File: src/rtl/occ_req_arbiter_if.sv
// occ_req_arbiter_if: bundles the two requester channels, the memory read
// channel and the status outputs of occ_req_arbiter.
//   slave  : arbiter side (requester inputs, memory/status outputs)
//   master : environment side (drives requests and memory handshake)
interface occ_req_arbiter_if #(
  parameter int ADDR_W = 42,
  parameter int TAG_W  = 9,
  parameter int CNT_W  = 5
);
  logic              a_valid;
  logic [ADDR_W-1:0] a_addr_k;
  logic [ADDR_W-1:0] a_addr_l;
  logic [TAG_W-1:0]  a_read_num;
  logic              a_stall;
  logic              b_valid;
  logic [ADDR_W-1:0] b_addr_k;
  logic [ADDR_W-1:0] b_addr_l;
  logic [TAG_W-1:0]  b_read_num;
  logic              b_stall;
  logic              mem_rd_valid;
  logic [ADDR_W-1:0] mem_rd_addr;
  logic [TAG_W+2:0]  mem_rd_tag;
  logic              mem_rd_ready;
  logic              mem_rsp_valid;
  logic [CNT_W-1:0]  outstanding;
  logic              busy;
  logic              underflow_err;

  modport slave (
    input  a_valid, a_addr_k, a_addr_l, a_read_num,
    input  b_valid, b_addr_k, b_addr_l, b_read_num,
    input  mem_rd_ready, mem_rsp_valid,
    output a_stall, b_stall,
    output mem_rd_valid, mem_rd_addr, mem_rd_tag,
    output outstanding, busy, underflow_err
  );

  modport master (
    output a_valid, a_addr_k, a_addr_l, a_read_num,
    output b_valid, b_addr_k, b_addr_l, b_read_num,
    output mem_rd_ready, mem_rsp_valid,
    input  a_stall, b_stall,
    input  mem_rd_valid, mem_rd_addr, mem_rd_tag,
    input  outstanding, busy, underflow_err
  );
endinterface

File: src/rtl/occ_req_arbiter.sv
// occ_req_arbiter: shares one occurrence-table read port between requester A
// (backward extension) and requester B (forward extension). One k/l pair is
// accepted at a time, round-robin, and issued as one merged beat (k == l) or
// two beats (k then l). A credit counter bounds reads in flight.
// Ports:
//   clk, rst : clock, asynchronous active-high reset
//   bus      : occ_req_arbiter_if.slave (requesters, memory read, status)
module occ_req_arbiter #(
  parameter int ADDR_W  = 42,
  parameter int TAG_W   = 9,
  parameter int MAX_OUT = 16,
  parameter int CNT_W   = 5
) (
  input  logic clk,
  input  logic rst,
  occ_req_arbiter_if.slave bus
);

  // State encoding doubles as the tag "kind" field: K=01, L=10, merged=11.
  typedef enum logic [1:0] {
    ST_IDLE    = 2'b00,
    ST_SEND_K  = 2'b01,
    ST_SEND_L  = 2'b10,
    ST_SEND_KL = 2'b11
  } state_t;

  localparam logic [CNT_W-1:0] MAX_OUT_C = CNT_W'(MAX_OUT);

  state_t            r_state;
  logic              r_src;      // 0 = A, 1 = B
  logic              r_rr_ptr;   // requester favoured on contention
  logic [ADDR_W-1:0] r_addr_k;
  logic [ADDR_W-1:0] r_addr_l;
  logic [TAG_W-1:0]  r_num;
  logic [CNT_W-1:0]  r_outstanding;
  logic              r_underflow;

  logic              w_credit_ok;
  logic              w_rd_valid;
  logic              w_fire;
  logic              w_load_en;
  logic              w_grant_a;
  logic              w_grant_b;
  logic [ADDR_W-1:0] w_sel_k;
  logic [ADDR_W-1:0] w_sel_l;
  logic [TAG_W-1:0]  w_sel_num;

  assign w_credit_ok = (r_outstanding < MAX_OUT_C);
  assign w_rd_valid  = (r_state != ST_IDLE) & w_credit_ok;
  assign w_fire      = w_rd_valid & bus.mem_rd_ready;
  // A new pair may be taken when idle or in the same cycle the last beat fires.
  assign w_load_en   = (r_state == ST_IDLE) |
                       (w_fire & ((r_state == ST_SEND_L) | (r_state == ST_SEND_KL)));
  assign w_grant_a   = w_load_en & ~rst & bus.a_valid & (~bus.b_valid | ~r_rr_ptr);
  assign w_grant_b   = w_load_en & ~rst & bus.b_valid & (~bus.a_valid |  r_rr_ptr);

  assign w_sel_k     = w_grant_a ? bus.a_addr_k   : bus.b_addr_k;
  assign w_sel_l     = w_grant_a ? bus.a_addr_l   : bus.b_addr_l;
  assign w_sel_num   = w_grant_a ? bus.a_read_num : bus.b_read_num;

  assign bus.a_stall       = bus.a_valid & ~w_grant_a;
  assign bus.b_stall       = bus.b_valid & ~w_grant_b;
  assign bus.mem_rd_valid  = w_rd_valid;
  assign bus.mem_rd_addr   = (r_state == ST_SEND_L) ? r_addr_l : r_addr_k;
  assign bus.mem_rd_tag    = {r_src, r_state, r_num};
  assign bus.outstanding   = r_outstanding;
  assign bus.busy          = (r_state != ST_IDLE);
  assign bus.underflow_err = r_underflow;

  // Request FSM: arbitration, pair capture and beat sequencing.
  always_ff @(posedge clk or posedge rst) begin
    if (rst) begin
      r_state  <= ST_IDLE;
      r_src    <= 1'b0;
      r_rr_ptr <= 1'b0;
      r_addr_k <= '0;
      r_addr_l <= '0;
      r_num    <= '0;
    end else if (w_load_en) begin
      if (w_grant_a | w_grant_b) begin
        r_src    <= w_grant_b;
        r_rr_ptr <= ~w_grant_b;  // point at the requester not just served
        r_addr_k <= w_sel_k;
        r_addr_l <= w_sel_l;
        r_num    <= w_sel_num;
        r_state  <= (w_sel_k == w_sel_l) ? ST_SEND_KL : ST_SEND_K;
      end else begin
        r_state  <= ST_IDLE;
      end
    end else if ((r_state == ST_SEND_K) && w_fire) begin
      r_state <= ST_SEND_L;
    end else begin
      r_state <= r_state;
    end
  end

  // Reads-in-flight counter and sticky underflow flag.
  always_ff @(posedge clk or posedge rst) begin
    if (rst) begin
      r_outstanding <= '0;
      r_underflow   <= 1'b0;
    end else begin
      case ({w_fire, bus.mem_rsp_valid})
        2'b10: r_outstanding <= r_outstanding + {{(CNT_W-1){1'b0}}, 1'b1};
        2'b01: begin
          if (r_outstanding == '0) begin
            r_underflow <= 1'b1;
          end else begin
            r_outstanding <= r_outstanding - {{(CNT_W-1){1'b0}}, 1'b1};
          end
        end
        default: r_outstanding <= r_outstanding;
      endcase
    end
  end

endmodule
File: src/flat_wrapper.sv
// flat-port wrapper written by rule: the top's interface ports become plain ports
module occ_req_arbiter_flat 
#(
  parameter int ADDR_W  = 42,
  parameter int TAG_W   = 9,
  parameter int MAX_OUT = 16,
  parameter int CNT_W   = 5
)
  (clk, rst, bus_a_valid, bus_a_addr_k, bus_a_addr_l, bus_a_read_num, bus_b_valid, bus_b_addr_k, bus_b_addr_l, bus_b_read_num, bus_mem_rd_ready, bus_mem_rsp_valid, bus_a_stall, bus_b_stall, bus_mem_rd_valid, bus_mem_rd_addr, bus_mem_rd_tag, bus_outstanding, bus_busy, bus_underflow_err);
  occ_req_arbiter_if #(.ADDR_W(ADDR_W), .TAG_W(TAG_W), .CNT_W(CNT_W)) bus_i ();
  input  logic clk;
  input  logic rst;
  input wire logic [$bits(bus_i.a_valid)-1:0] bus_a_valid;
  input wire logic [$bits(bus_i.a_addr_k)-1:0] bus_a_addr_k;
  input wire logic [$bits(bus_i.a_addr_l)-1:0] bus_a_addr_l;
  input wire logic [$bits(bus_i.a_read_num)-1:0] bus_a_read_num;
  input wire logic [$bits(bus_i.b_valid)-1:0] bus_b_valid;
  input wire logic [$bits(bus_i.b_addr_k)-1:0] bus_b_addr_k;
  input wire logic [$bits(bus_i.b_addr_l)-1:0] bus_b_addr_l;
  input wire logic [$bits(bus_i.b_read_num)-1:0] bus_b_read_num;
  input wire logic [$bits(bus_i.mem_rd_ready)-1:0] bus_mem_rd_ready;
  input wire logic [$bits(bus_i.mem_rsp_valid)-1:0] bus_mem_rsp_valid;
  output wire logic [$bits(bus_i.a_stall)-1:0] bus_a_stall;
  output wire logic [$bits(bus_i.b_stall)-1:0] bus_b_stall;
  output wire logic [$bits(bus_i.mem_rd_valid)-1:0] bus_mem_rd_valid;
  output wire logic [$bits(bus_i.mem_rd_addr)-1:0] bus_mem_rd_addr;
  output wire logic [$bits(bus_i.mem_rd_tag)-1:0] bus_mem_rd_tag;
  output wire logic [$bits(bus_i.outstanding)-1:0] bus_outstanding;
  output wire logic [$bits(bus_i.busy)-1:0] bus_busy;
  output wire logic [$bits(bus_i.underflow_err)-1:0] bus_underflow_err;
  assign bus_i.a_valid = bus_a_valid;
  assign bus_i.a_addr_k = bus_a_addr_k;
  assign bus_i.a_addr_l = bus_a_addr_l;
  assign bus_i.a_read_num = bus_a_read_num;
  assign bus_i.b_valid = bus_b_valid;
  assign bus_i.b_addr_k = bus_b_addr_k;
  assign bus_i.b_addr_l = bus_b_addr_l;
  assign bus_i.b_read_num = bus_b_read_num;
  assign bus_i.mem_rd_ready = bus_mem_rd_ready;
  assign bus_i.mem_rsp_valid = bus_mem_rsp_valid;
  assign bus_a_stall = bus_i.a_stall;
  assign bus_b_stall = bus_i.b_stall;
  assign bus_mem_rd_valid = bus_i.mem_rd_valid;
  assign bus_mem_rd_addr = bus_i.mem_rd_addr;
  assign bus_mem_rd_tag = bus_i.mem_rd_tag;
  assign bus_outstanding = bus_i.outstanding;
  assign bus_busy = bus_i.busy;
  assign bus_underflow_err = bus_i.underflow_err;
  occ_req_arbiter #(.ADDR_W(ADDR_W), .TAG_W(TAG_W), .MAX_OUT(MAX_OUT), .CNT_W(CNT_W)) u_core (.clk(clk), .rst(rst), .bus(bus_i));
endmodule
File: config.mk
export PLATFORM = ihp-sg13g2
export DESIGN_NAME = occ_req_arbiter_flat
export DESIGN_NICKNAME = d
export VERILOG_FILES = /design/src/rtl/occ_req_arbiter_if.sv /design/src/rtl/occ_req_arbiter.sv /design/src/flat_wrapper.sv
export SDC_FILE = /design/constraint.sdc
export NUM_CORES = 1
export LEC_CHECK = 0
export BUFFER_PORTS_ARGS = -buffer_cell sg13g2_buf_4
export CORE_MARGIN = 20
export CORE_UTILIZATION = 52
export DETAILED_ROUTE_END_ITERATION = 16
export PLACE_DENSITY = 0.95
export SYNTH_ARGS = -nofsm -noshare
export SYNTH_HDL_FRONTEND = slang
export SYNTH_SLANG_ARGS = --single-unit
File: constraint.sdc
create_clock -name clk -period 2.8 [get_ports clk]
set_input_delay 0.14 -clock clk [delete_from_list [all_inputs] [get_ports clk]]
set_output_delay 0.14 -clock clk [all_outputs]
set_load 0.01 [all_outputs]
* Word level (Yosys, flattened, before mapping)
Cells that the tools add are included.
** Storage, ports and cells
- Bits in registers :: 103
- Input bits :: 192
- Word-level logic and storage cells :: 58
** Cells by class
- Equal/unequal tests :: 7
- $add $sub $neg :: 2
- Reduce and logical (&&, ||, !) cells :: 9
- Magnitude comparators :: 1
- Multiplexer cells :: 10
- Bitwise logic cells :: 21
** Operators by type and width (count)
- two-way mux 42 bit :: 3
- == test 42 bit :: 1
- bitwise AND 1 bit :: 10
- case mux 5 bit (2 select lines) :: 1
- two-way mux 9 bit :: 1
- two-way mux 2 bit :: 4
- == test 2 bit (second input constant) :: 3
- NOT 1 bit :: 6
- AND reduction 2 bit :: 3
- nonzero test 2 bit :: 3
- adder 5 x 1 -> 5 bit (second input constant) :: 1
- logical NOT 5 bit :: 1
- < comparator 5 bit (second input constant) :: 1
- two-way mux 5 bit :: 1
- bitwise OR 1 bit :: 5
- subtractor 5 x 1 -> 5 bit (second input constant) :: 1
- == test 2 x 1 -> 1 bit (second input constant) :: 2
- logical NOT 2 bit :: 1
- inequality test 2 bit (second input constant) :: 1
- logical AND 1 bit :: 1

* Longest topological paths before layout
Gate-level depths: netlist of the first run.
- Depth in word-level cells :: 13
- Depth in mapped cells :: 10
- Mapped depth without buffers :: 7

* Worst setup path after synthesis of the first run
OpenSTA, ideal clock, no wires.
- Path kind :: register to register
- Start point :: reg u_core.r_outstanding[4], in the netlist u_core.bus.outstanding[4]
- End point :: reg u_core.r_addr_k[10]
- Setup slack :: 1603 ps
- Data arrival time :: 1075 ps
- Setup time :: 123 ps
- Period minus slack after synthesis :: 1197 ps
- Stages on the path, launching flop included :: 10
- Path through :: dfrbpq_1 > buf_16 > nand3b_1 > a21oi_1 > and3_1 > buf_8 > buf_4 > buf_4 > a21oi_1 > a21oi_1
** Between the ends
- Longest elaborated chain between the ends :: 10
- Elaborated cells on any way between the ends :: 13
- Those cells by class :: 1 x order compare; 1 x mux; 10 x bitwise; 1 x reduce/logical
** RTL lines
- from (decl) :: line occ_req_arbiter.sv:35 : logic [CNT_W-1:0] r_outstanding;
- from (signal assigned) :: line occ_req_arbiter.sv:104 : 2'b10: r_outstanding <= r_outstanding + {{(CNT_W-1){1'b0}}, 1'b1};
- from (signal assigned) :: line occ_req_arbiter.sv:109 : r_outstanding <= r_outstanding - {{(CNT_W-1){1'b0}}, 1'b1};
- from (signal assigned) :: line occ_req_arbiter.sv:112 : default: r_outstanding <= r_outstanding;
- < comparator 5 bit (*) :: line occ_req_arbiter.sv:48 : assign w_credit_ok = (r_outstanding < MAX_OUT_C);
- bitwise AND 1 bit (*) :: line occ_req_arbiter.sv:49 : assign w_rd_valid = (r_state != ST_IDLE) & w_credit_ok;
- bitwise AND 1 bit (*) :: line occ_req_arbiter.sv:50 : assign w_fire = w_rd_valid & bus.mem_rd_ready;
- bitwise AND 1 bit (*) :: line occ_req_arbiter.sv:53 : (w_fire & ((r_state == ST_SEND_L) | (r_state == ST_SEND_KL)));
- bitwise OR 1 bit (*) :: line occ_req_arbiter.sv:52 : assign w_load_en = (r_state == ST_IDLE) |
- bitwise AND 1 bit :: line occ_req_arbiter.sv:54, occ_req_arbiter.sv:55
- bitwise AND 1 bit (on tied branches) (2 in a row) :: line occ_req_arbiter.sv:54, occ_req_arbiter.sv:55
- bitwise OR 1 bit :: line occ_req_arbiter.sv:80 : if (w_grant_a | w_grant_b) begin
- AND reduction 2 bit (no source line)
- to (signal assigned) :: line occ_req_arbiter.sv:83 : r_addr_k <= w_sel_k;
- to (decl) :: line occ_req_arbiter.sv:32 : logic [ADDR_W-1:0] r_addr_k;
Mark *: on every way between the ends. The rest lies on a longest branch, timed or not.
A chain may end at the register's enable or synchronous reset.

* Worst setup path in the final report of the first run
- Start point :: reg u_core.r_state[1]
- End point :: out bus_mem_rd_addr[34]
** Between the ends
- Longest elaborated chain between the ends :: 2
** RTL lines
- from (decl) :: line occ_req_arbiter.sv:29 : state_t r_state;
- from (signal assigned) :: line occ_req_arbiter.sv:86 : r_state <= (w_sel_k == w_sel_l) ? ST_SEND_KL : ST_SEND_K;
- from (signal assigned) :: line occ_req_arbiter.sv:93 : r_state <= r_state;
- == test 2 bit :: line occ_req_arbiter.sv:64 : assign bus.mem_rd_addr = (r_state == ST_SEND_L) ? r_addr_l : r_addr_k;
- two-way mux 42 bit :: line occ_req_arbiter.sv:64
- to (decl) :: line flat_wrapper.sv:26 : output wire logic [$bits(bus_i.mem_rd_addr)-1:0] bus_mem_rd_addr;
No other way between the ends.

==> results.json, run 1 <==
{
  "grt_pass1_vias": 6624,
  "yosys.cell_count.top_type": "a21oi_1",
  "netlist_instances": 768,
  "report.final.slew_viol_count": 0,
  "dp_hpwl_mm": 29.4,
  "min_period_over_period": 0.701,
  "pin_count": 256,
  "clock_latency_ns": 0.30,
  "clockBufferDepth": 2,
  "top_layer": "Metal5",
  "cts_tree": "built",
  "rows": 39,
  "dr.pass1.iters": 4,
  "crit_path_max_incr_delay_ns": 0.44,
  "cts-buffers-inserted": 17,
  "ys_ff_latch": 103,
  "path_clk_slew_ns": 0.03,
  "max_cap_viol_count": 0,
  "drv_fanout": 1,
  "wl_metal4_mm": 2.97,
  "grt_usage": 0.130,
  "synth_area_leaders": "dfrbpq_1 43%, a21oi_1 13%, mux2_1 8.3%",
  "arrival_ns": 1.82,
  "diodes": 0,
  "rsz0062_at_grt": "false",
  "cp-end-kind": "primary output",
  "num_tap_cells": 0,
  "die_h_um": 190,
  "path_cells": "nor2b_1 -> buf_2 -> buf_1 -> mux2_1 -> buf_4",
  "powerDensity_mw_per_mm2": 454,
  "syn2layout_area_growth_pct": 39.3,
  "yosysSeqAreaShare": 0.429,
  "path_class": "reg -> out",
  "htreeDepth": 4,
  "p_leak_nw": 515,
  "finalHoldViolations": 0,
  "io_buffers": 255,
  "setup_tns_ns": 0,
  "cts_resized": 0,
  "fmax_mhz": 510,
  "drc_errors": 0,
  "gp_congestion": 0.607,
  "dr.first_iter.drc_count": 580,
  "synth_ff_type": "dfrbpq_1",
  "synth_nets": 960,
  "antenna_found_initial": 0,
  "ctsRootBufferMaster": "buf_8",
  "syn_avg_cell_area_um2": 15.3,
  "cts_setup_buffers": 0,
  "viasPerCell": 6.28,
  "finalCriticalPeriod_ns": 1.96,
  "relSlewSlack": 0.809,
  "power_mw": 7.45,
  "hold_class": "in -> reg",
  "ant_nets": 0,
  "yosysUniqueCellTypes": 30,
  "cp_max_fo": 8,
  "fp.dieW_um": 190,
  "syn_area_mm2": 0.0118,
  "grt_max_degree": 17,
  "netlist.area_leader.share": 0.429,
  "cts_hold_buf": 0,
  "clock-sinks": 103,
  "yosys_warnings": 1,
  "wl_metal3_mm": 14.8,
  "finalSetupViolCount": 0,
  "violations": "max-fanout violations",
  "drive_gt1_frac": 0.255,
  "max-vdd-ir-drop_uv": 8300,
  "cp_slowest_cell": "nor2b_1",
  "nets": 1268,
  "die_area_mm2": 0.0362,
  "metal2_length_mm": 17.7,
  "synth_top_area_cell": "dfrbpq_1",
  "grt_pass1_wl_mm": 51.5,
  "placed_area_mm2": 0.0155,
  "core_region_area_mm2": 0.0221,
  "yosys-top-cells-count": "166 x a21oi_1, 103 x dfrbpq_1, 86 x nor2_1",
  "via_count": 6796,
  "crit_required_ns": 2.66,
  "worst_pin_slew_ns": 0.480,
  "design_area_mm2": 0.0164,
  "wirelength_mm": 35.6,
  "wl_per_cell_um": 32.9,
  "start_kind": "register",
  "status": "finished, violations left",
  "overflow": 0,
  "skew_ns": 0.00319,
  "rrSetupSlack_ns": 0.91,
  "start_util": 0.533
}
routing by layer:
metal	track usage	vias to the layer above
Metal4	0.0172	11
Metal1	-	3324
Metal3	0.192	363
Metal2	0.330	3098
Metal5	0	-
state kept, by name, summed over array words and instances, names as in the netlist:
name	count
u_core.r_addr_k	42
u_core.r_addr_l	42
u_core.r_num	9
u_core.bus.outstanding	5
u_core.r_state	2
u_core.bus.underflow_err	1
u_core.r_rr_ptr	1
u_core.r_src	1
area by class of cell:
type	instances	area [um^2]
multi-input combinational	578	5990
fill	911	5690
sequential	103	5050
timing repair buffer	340	4360
clock buffer	17	749
inverter	36	196
clock inverter	9	49.0
critical path, delay by kind of cell (launching register included):
family | cells | cell delay, ns
muxes | 1 | 0.23
buffers and inverters | 3 | 0.62
and+or+nand+nor | 1 | 0.44
DFF | 1 | 0.24
kinds of logic after synthesis:
group,Yosys count,share of synthesized area
flops,103,0.429
buf+inv,87,0.0620
compound gates,213,0.168
xor+xnor,58,0.0716
mux,54,0.0833
simple gates,253,0.186
power breakdown:
group	switching, mW	total, mW	internal, mW
logic	1.28	2.87	1.59
registers	0.261	3.27	3.01
clock network	0.437	1.30	0.865
total	1.98	7.45	5.47
cells in the final DEF (no fill, tap or decap), types with 24 or more instances in the layout:
master    synthesis  final
buf_1            26     79
o21ai_1          31     31
inv_1            36     45
nor2_1           86     86
mux2_1           54     54
dfrbpq_1        103    103
nor2b_1          84     84
a21oi_1         166    166
nand2b_1         24     24
buf_4             7    255
xor2_1           39     39
metrics by stage:
step / setup WS [ns] / std cells / hold slack (ns) / utilization
2_1_floorplan: 0.680 / 768 / 0.254 / -
3_3_place_gp: 1.09 / 1053 / 0.281 / 0.703
3_5_place_dp: 1.00 / 1053 / 0.277 / 0.703
4_1_cts: 0.833 / 1079 / 0.00259 / 0.739
5_1_grt: 0.709 / 1083 / 0.00119 / 0.742
6_report: 0.838 / 1083 / 0.0179 / 0.742
path summary, 6_finish.rpt:
kind | startpoint | to | cells past startpoint
min in group asynchronous | rst | u_core.r_addr_l[22]$_DFFE_PP0P_ | 3
worst min-delay path | bus_a_read_num[7] | u_core.r_num[7]$_DFFE_PP0P_ | 3
worst max-delay path | u_core.r_state[1]$_DFFE_PP0P_ | bus_mem_rd_addr[34] | 5
worst max register to register | u_core.r_state[1]$_DFFE_PP0P_ | u_core.r_addr_k[9]$_DFFE_PP0P_ | 11
worst min register to register | u_core.bus.underflow_err$_DFFE_PP0P_ | u_core.bus.underflow_err$_DFFE_PP0P_ | 2
max in group asynchronous | rst | u_core.r_addr_k[13]$_DFFE_PP0P_ | 5
(Power assumes the default switching activity.)
==> run 2: changes to the inputs <==
clock period = 1.9 ns   (was 2.8 ns; I/O delays follow)
==> results.json, run 2 (same netlist as run 1, synthesis figures left out) <==
{
  "start_util": 0.533,
  "clock-sinks": 103,
  "reg.largest.list": "u_core.r_addr_k: 42 flops, u_core.r_addr_l: 42 flops, u_core.r_num: 9 flops",
  "finalCriticalPeriod_ns": 1.82,
  "rows": 39,
  "report.final.slew_viol_count": 0,
  "dp_hpwl_mm": 30.2,
  "ant_nets": 0,
  "layout_common_cells": "255 x buf_4, 166 x a21oi_1, 103 x dfrbpq_1",
  "htreeDepth": 4,
  "path_class": "reg -> reg",
  "drc_errors": 0,
  "drv_fanout": 1,
  "r2r_end": "u_core.r_addr_k[27]$_DFFE_PP0P_",
  "min_period_over_period": 0.956,
  "crit_buf_inv": 5,
  "viasPerCell": 6.89,
  "final_cells": 1171,
  "wl_per_cell_um": 38.5,
  "multi_input_area_mm2": 0.00599,
  "fmax_mhz": 550,
  "relSlewSlack": 0.864,
  "critical_path_cell_count": 10,
  "place_inst": 1062,
  "ctsRootBufferMaster": "buf_8",
  "clock_latency_ns": 0.30,
  "clockPowerShare": 0.170,
  "die_h_um": 190,
  "p_leak_nw": 476,
  "dr.first_iter.drc_count": 1010,
  "fillers": 733,
  "gp_congestion": 0.602,
  "internal-power_mw": 8.27,
  "finalHoldViolations": 1,
  "cp_max_fo": 8,
  "arrival_ns": 1.99,
  "r2r_start": "u_core.r_state[0]$_DFFE_PP0P_",
  "ff_latch_area_mm2": 0.00505,
  "clockBufferDepth": 2,
  "drive_gt1_frac": 0.244,
  "io_buffers": 255,
  "via_count": 8063,
  "syn2layout_area_growth_pct": 51.3,
  "pin_count": 256,
  "swShare": 0.287,
  "path_clk_slew_ns": 0.03,
  "fp.dieW_um": 190,
  "rrSetupSlack_ns": 0.08,
  "comb_power_share": 0.410,
  "core_region_area_mm2": 0.0221,
  "startpoint": "u_core.r_state[0]$_DFFE_PP0P_",
  "dp_worst_setup_slack_ns": 0.369,
  "grt_pass1_vias": 7544,
  "grt_max_degree": 17,
  "power_mw": 11.6,
  "diodes": 0,
  "crit_required_ns": 2.08,
  "dr.pass1.iters": 5,
  "cts_tree": "built",
  "mostFrequentLayoutCell": "buf_4",
  "powerDensity_mw_per_mm2": 652,
  "fin_util": 0.806,
  "max_cap_viol_count": 0,
  "setup_ws_ns": 0.0832,
  "cp_slowest_cell": "dlygate4sd3_1",
  "start_kind": "register",
  "violations": "negative hold slack, max-fanout violations",
  "max-vdd-ir-drop_uv": 53100,
  "skew_ns": 0.00400,
  "antenna_found_initial": 0,
  "hold_class": "in -> reg",
  "cts-buffers-inserted": 17,
  "cp-end-kind": "register",
  "crit_path_max_incr_delay_ns": 0.40,
  "grt_usage": 0.161,
  "finalSetupViolCount": 0,
  "p_switching_mw": 3.34,
  "status": "finished, violations left",
  "crit_family": "buffers and inverters",
  "wirelength_mm": 45.0,
  "worst_pin_slew_ns": 0.341,
  "path_cells": "nor2_2 -> inv_1 -> a21oi_1 -> nand3_1 -> buf_2 -> buf_2 -> buf_1 -> nor2_1 -> a21oi_1 -> dlygate4sd3_1",
  "grt_pass1_wl_mm": 63.0,
  "r2r_cells": 10,
  "num_tap_cells": 0,
  "die_area_mm2": 0.0362,
  "overflow": 0,
  "nets": 1356,
  "hold_slack_ns": -0.00241,
  "seqPwrFrac": 0.420,
  "critPathCapture": "u_core.r_addr_k[27]$_DFFE_PP0P_"
}
## run 2: cell count changes in the layout (fill, tap and decap cells not counted)
| cell | change |
|---|---|
| dlygate4sd3_1 | +77 |
| buf_1 | +4 |
| buf_8 | +4 |
| buf_2 | +3 |
| and3_1 | -1 |
| and3_2 | +1 |
| inv_1 | -1 |
| inv_2 | +1 |
| nor2_1 | -1 |
| nor2_2 | +1 |
## run 2: final cells by class
type | instances | share of cell area
flip-flops and latches | 103 | 0.284
clock buffers | 17 | 0.0421
multi-input cells | 578 | 0.337
clock inverters | 9 | 0.00275
inverters | 36 | 0.0111
repair buffers | 428 | 0.324
## run 2: repair_timing
action                                  4_1_cts  5_1_grt
setup buffers                                 0        2
hold buffers                                 79        2
endpoints found under the setup margin        0        6
endpoints found under the hold margin        71        1
gates resized for setup                       0        5
## run 2: through the flow
step           setup TNS [ns]  cell area [um^2]
6_report                    0             17800
5_1_grt               -0.0106             17800
4_1_cts                     0             17700
3_5_place_dp                0             15700
3_3_place_gp                0             15700
2_1_floorplan               0             11800
## run 2: worst min-delay path by stage
stage / start / endpoint / slack, ns / cells past startpoint
final: bus_a_read_num[2] / u_core.r_num[2]$_DFFE_PP0P_ / -0.002 / 3
after floorplan: bus_a_addr_k[10] / u_core.r_addr_k[10]$_DFFE_PP0P_ / 0.21 / 2
after global routing: bus_a_read_num[2] / u_core.r_num[2]$_DFFE_PP0P_ / 0.005 / 3
after detailed placement: bus_a_read_num[8] / u_core.r_num[8]$_DFFE_PP0P_ / 0.28 / 3
after CTS: bus_a_addr_k[5] / u_core.r_addr_k[5]$_DFFE_PP0P_ / 0.0002 / 3
after global placement: bus_a_read_num[7] / u_core.r_num[7]$_DFFE_PP0P_ / 0.27 / 3
## run 2: power groups by stage
stage	clock network, mW	logic (mW)	registers [mW]
after floorplan	0	2.41	4.74
after CTS	1.94	4.51	4.82
after global routing	2.04	5.04	4.94
after global placement	0	4.10	4.77
after detailed placement	0	4.22	4.82
final	1.97	4.76	4.88
## run 2: per-layer routing
layer   GRT usage  up-vias  wire, um
Metal1          -     3507         -
Metal2      0.415     3724     20800
Metal3      0.208      804     16800
Metal4     0.0501       28      7250
Metal5          0        -       164
## run 2: worst min-delay path, cell delays in order
cell     delay (ns)
buf_4          0.06
nor2_1         0.06
a21oi_1        0.05
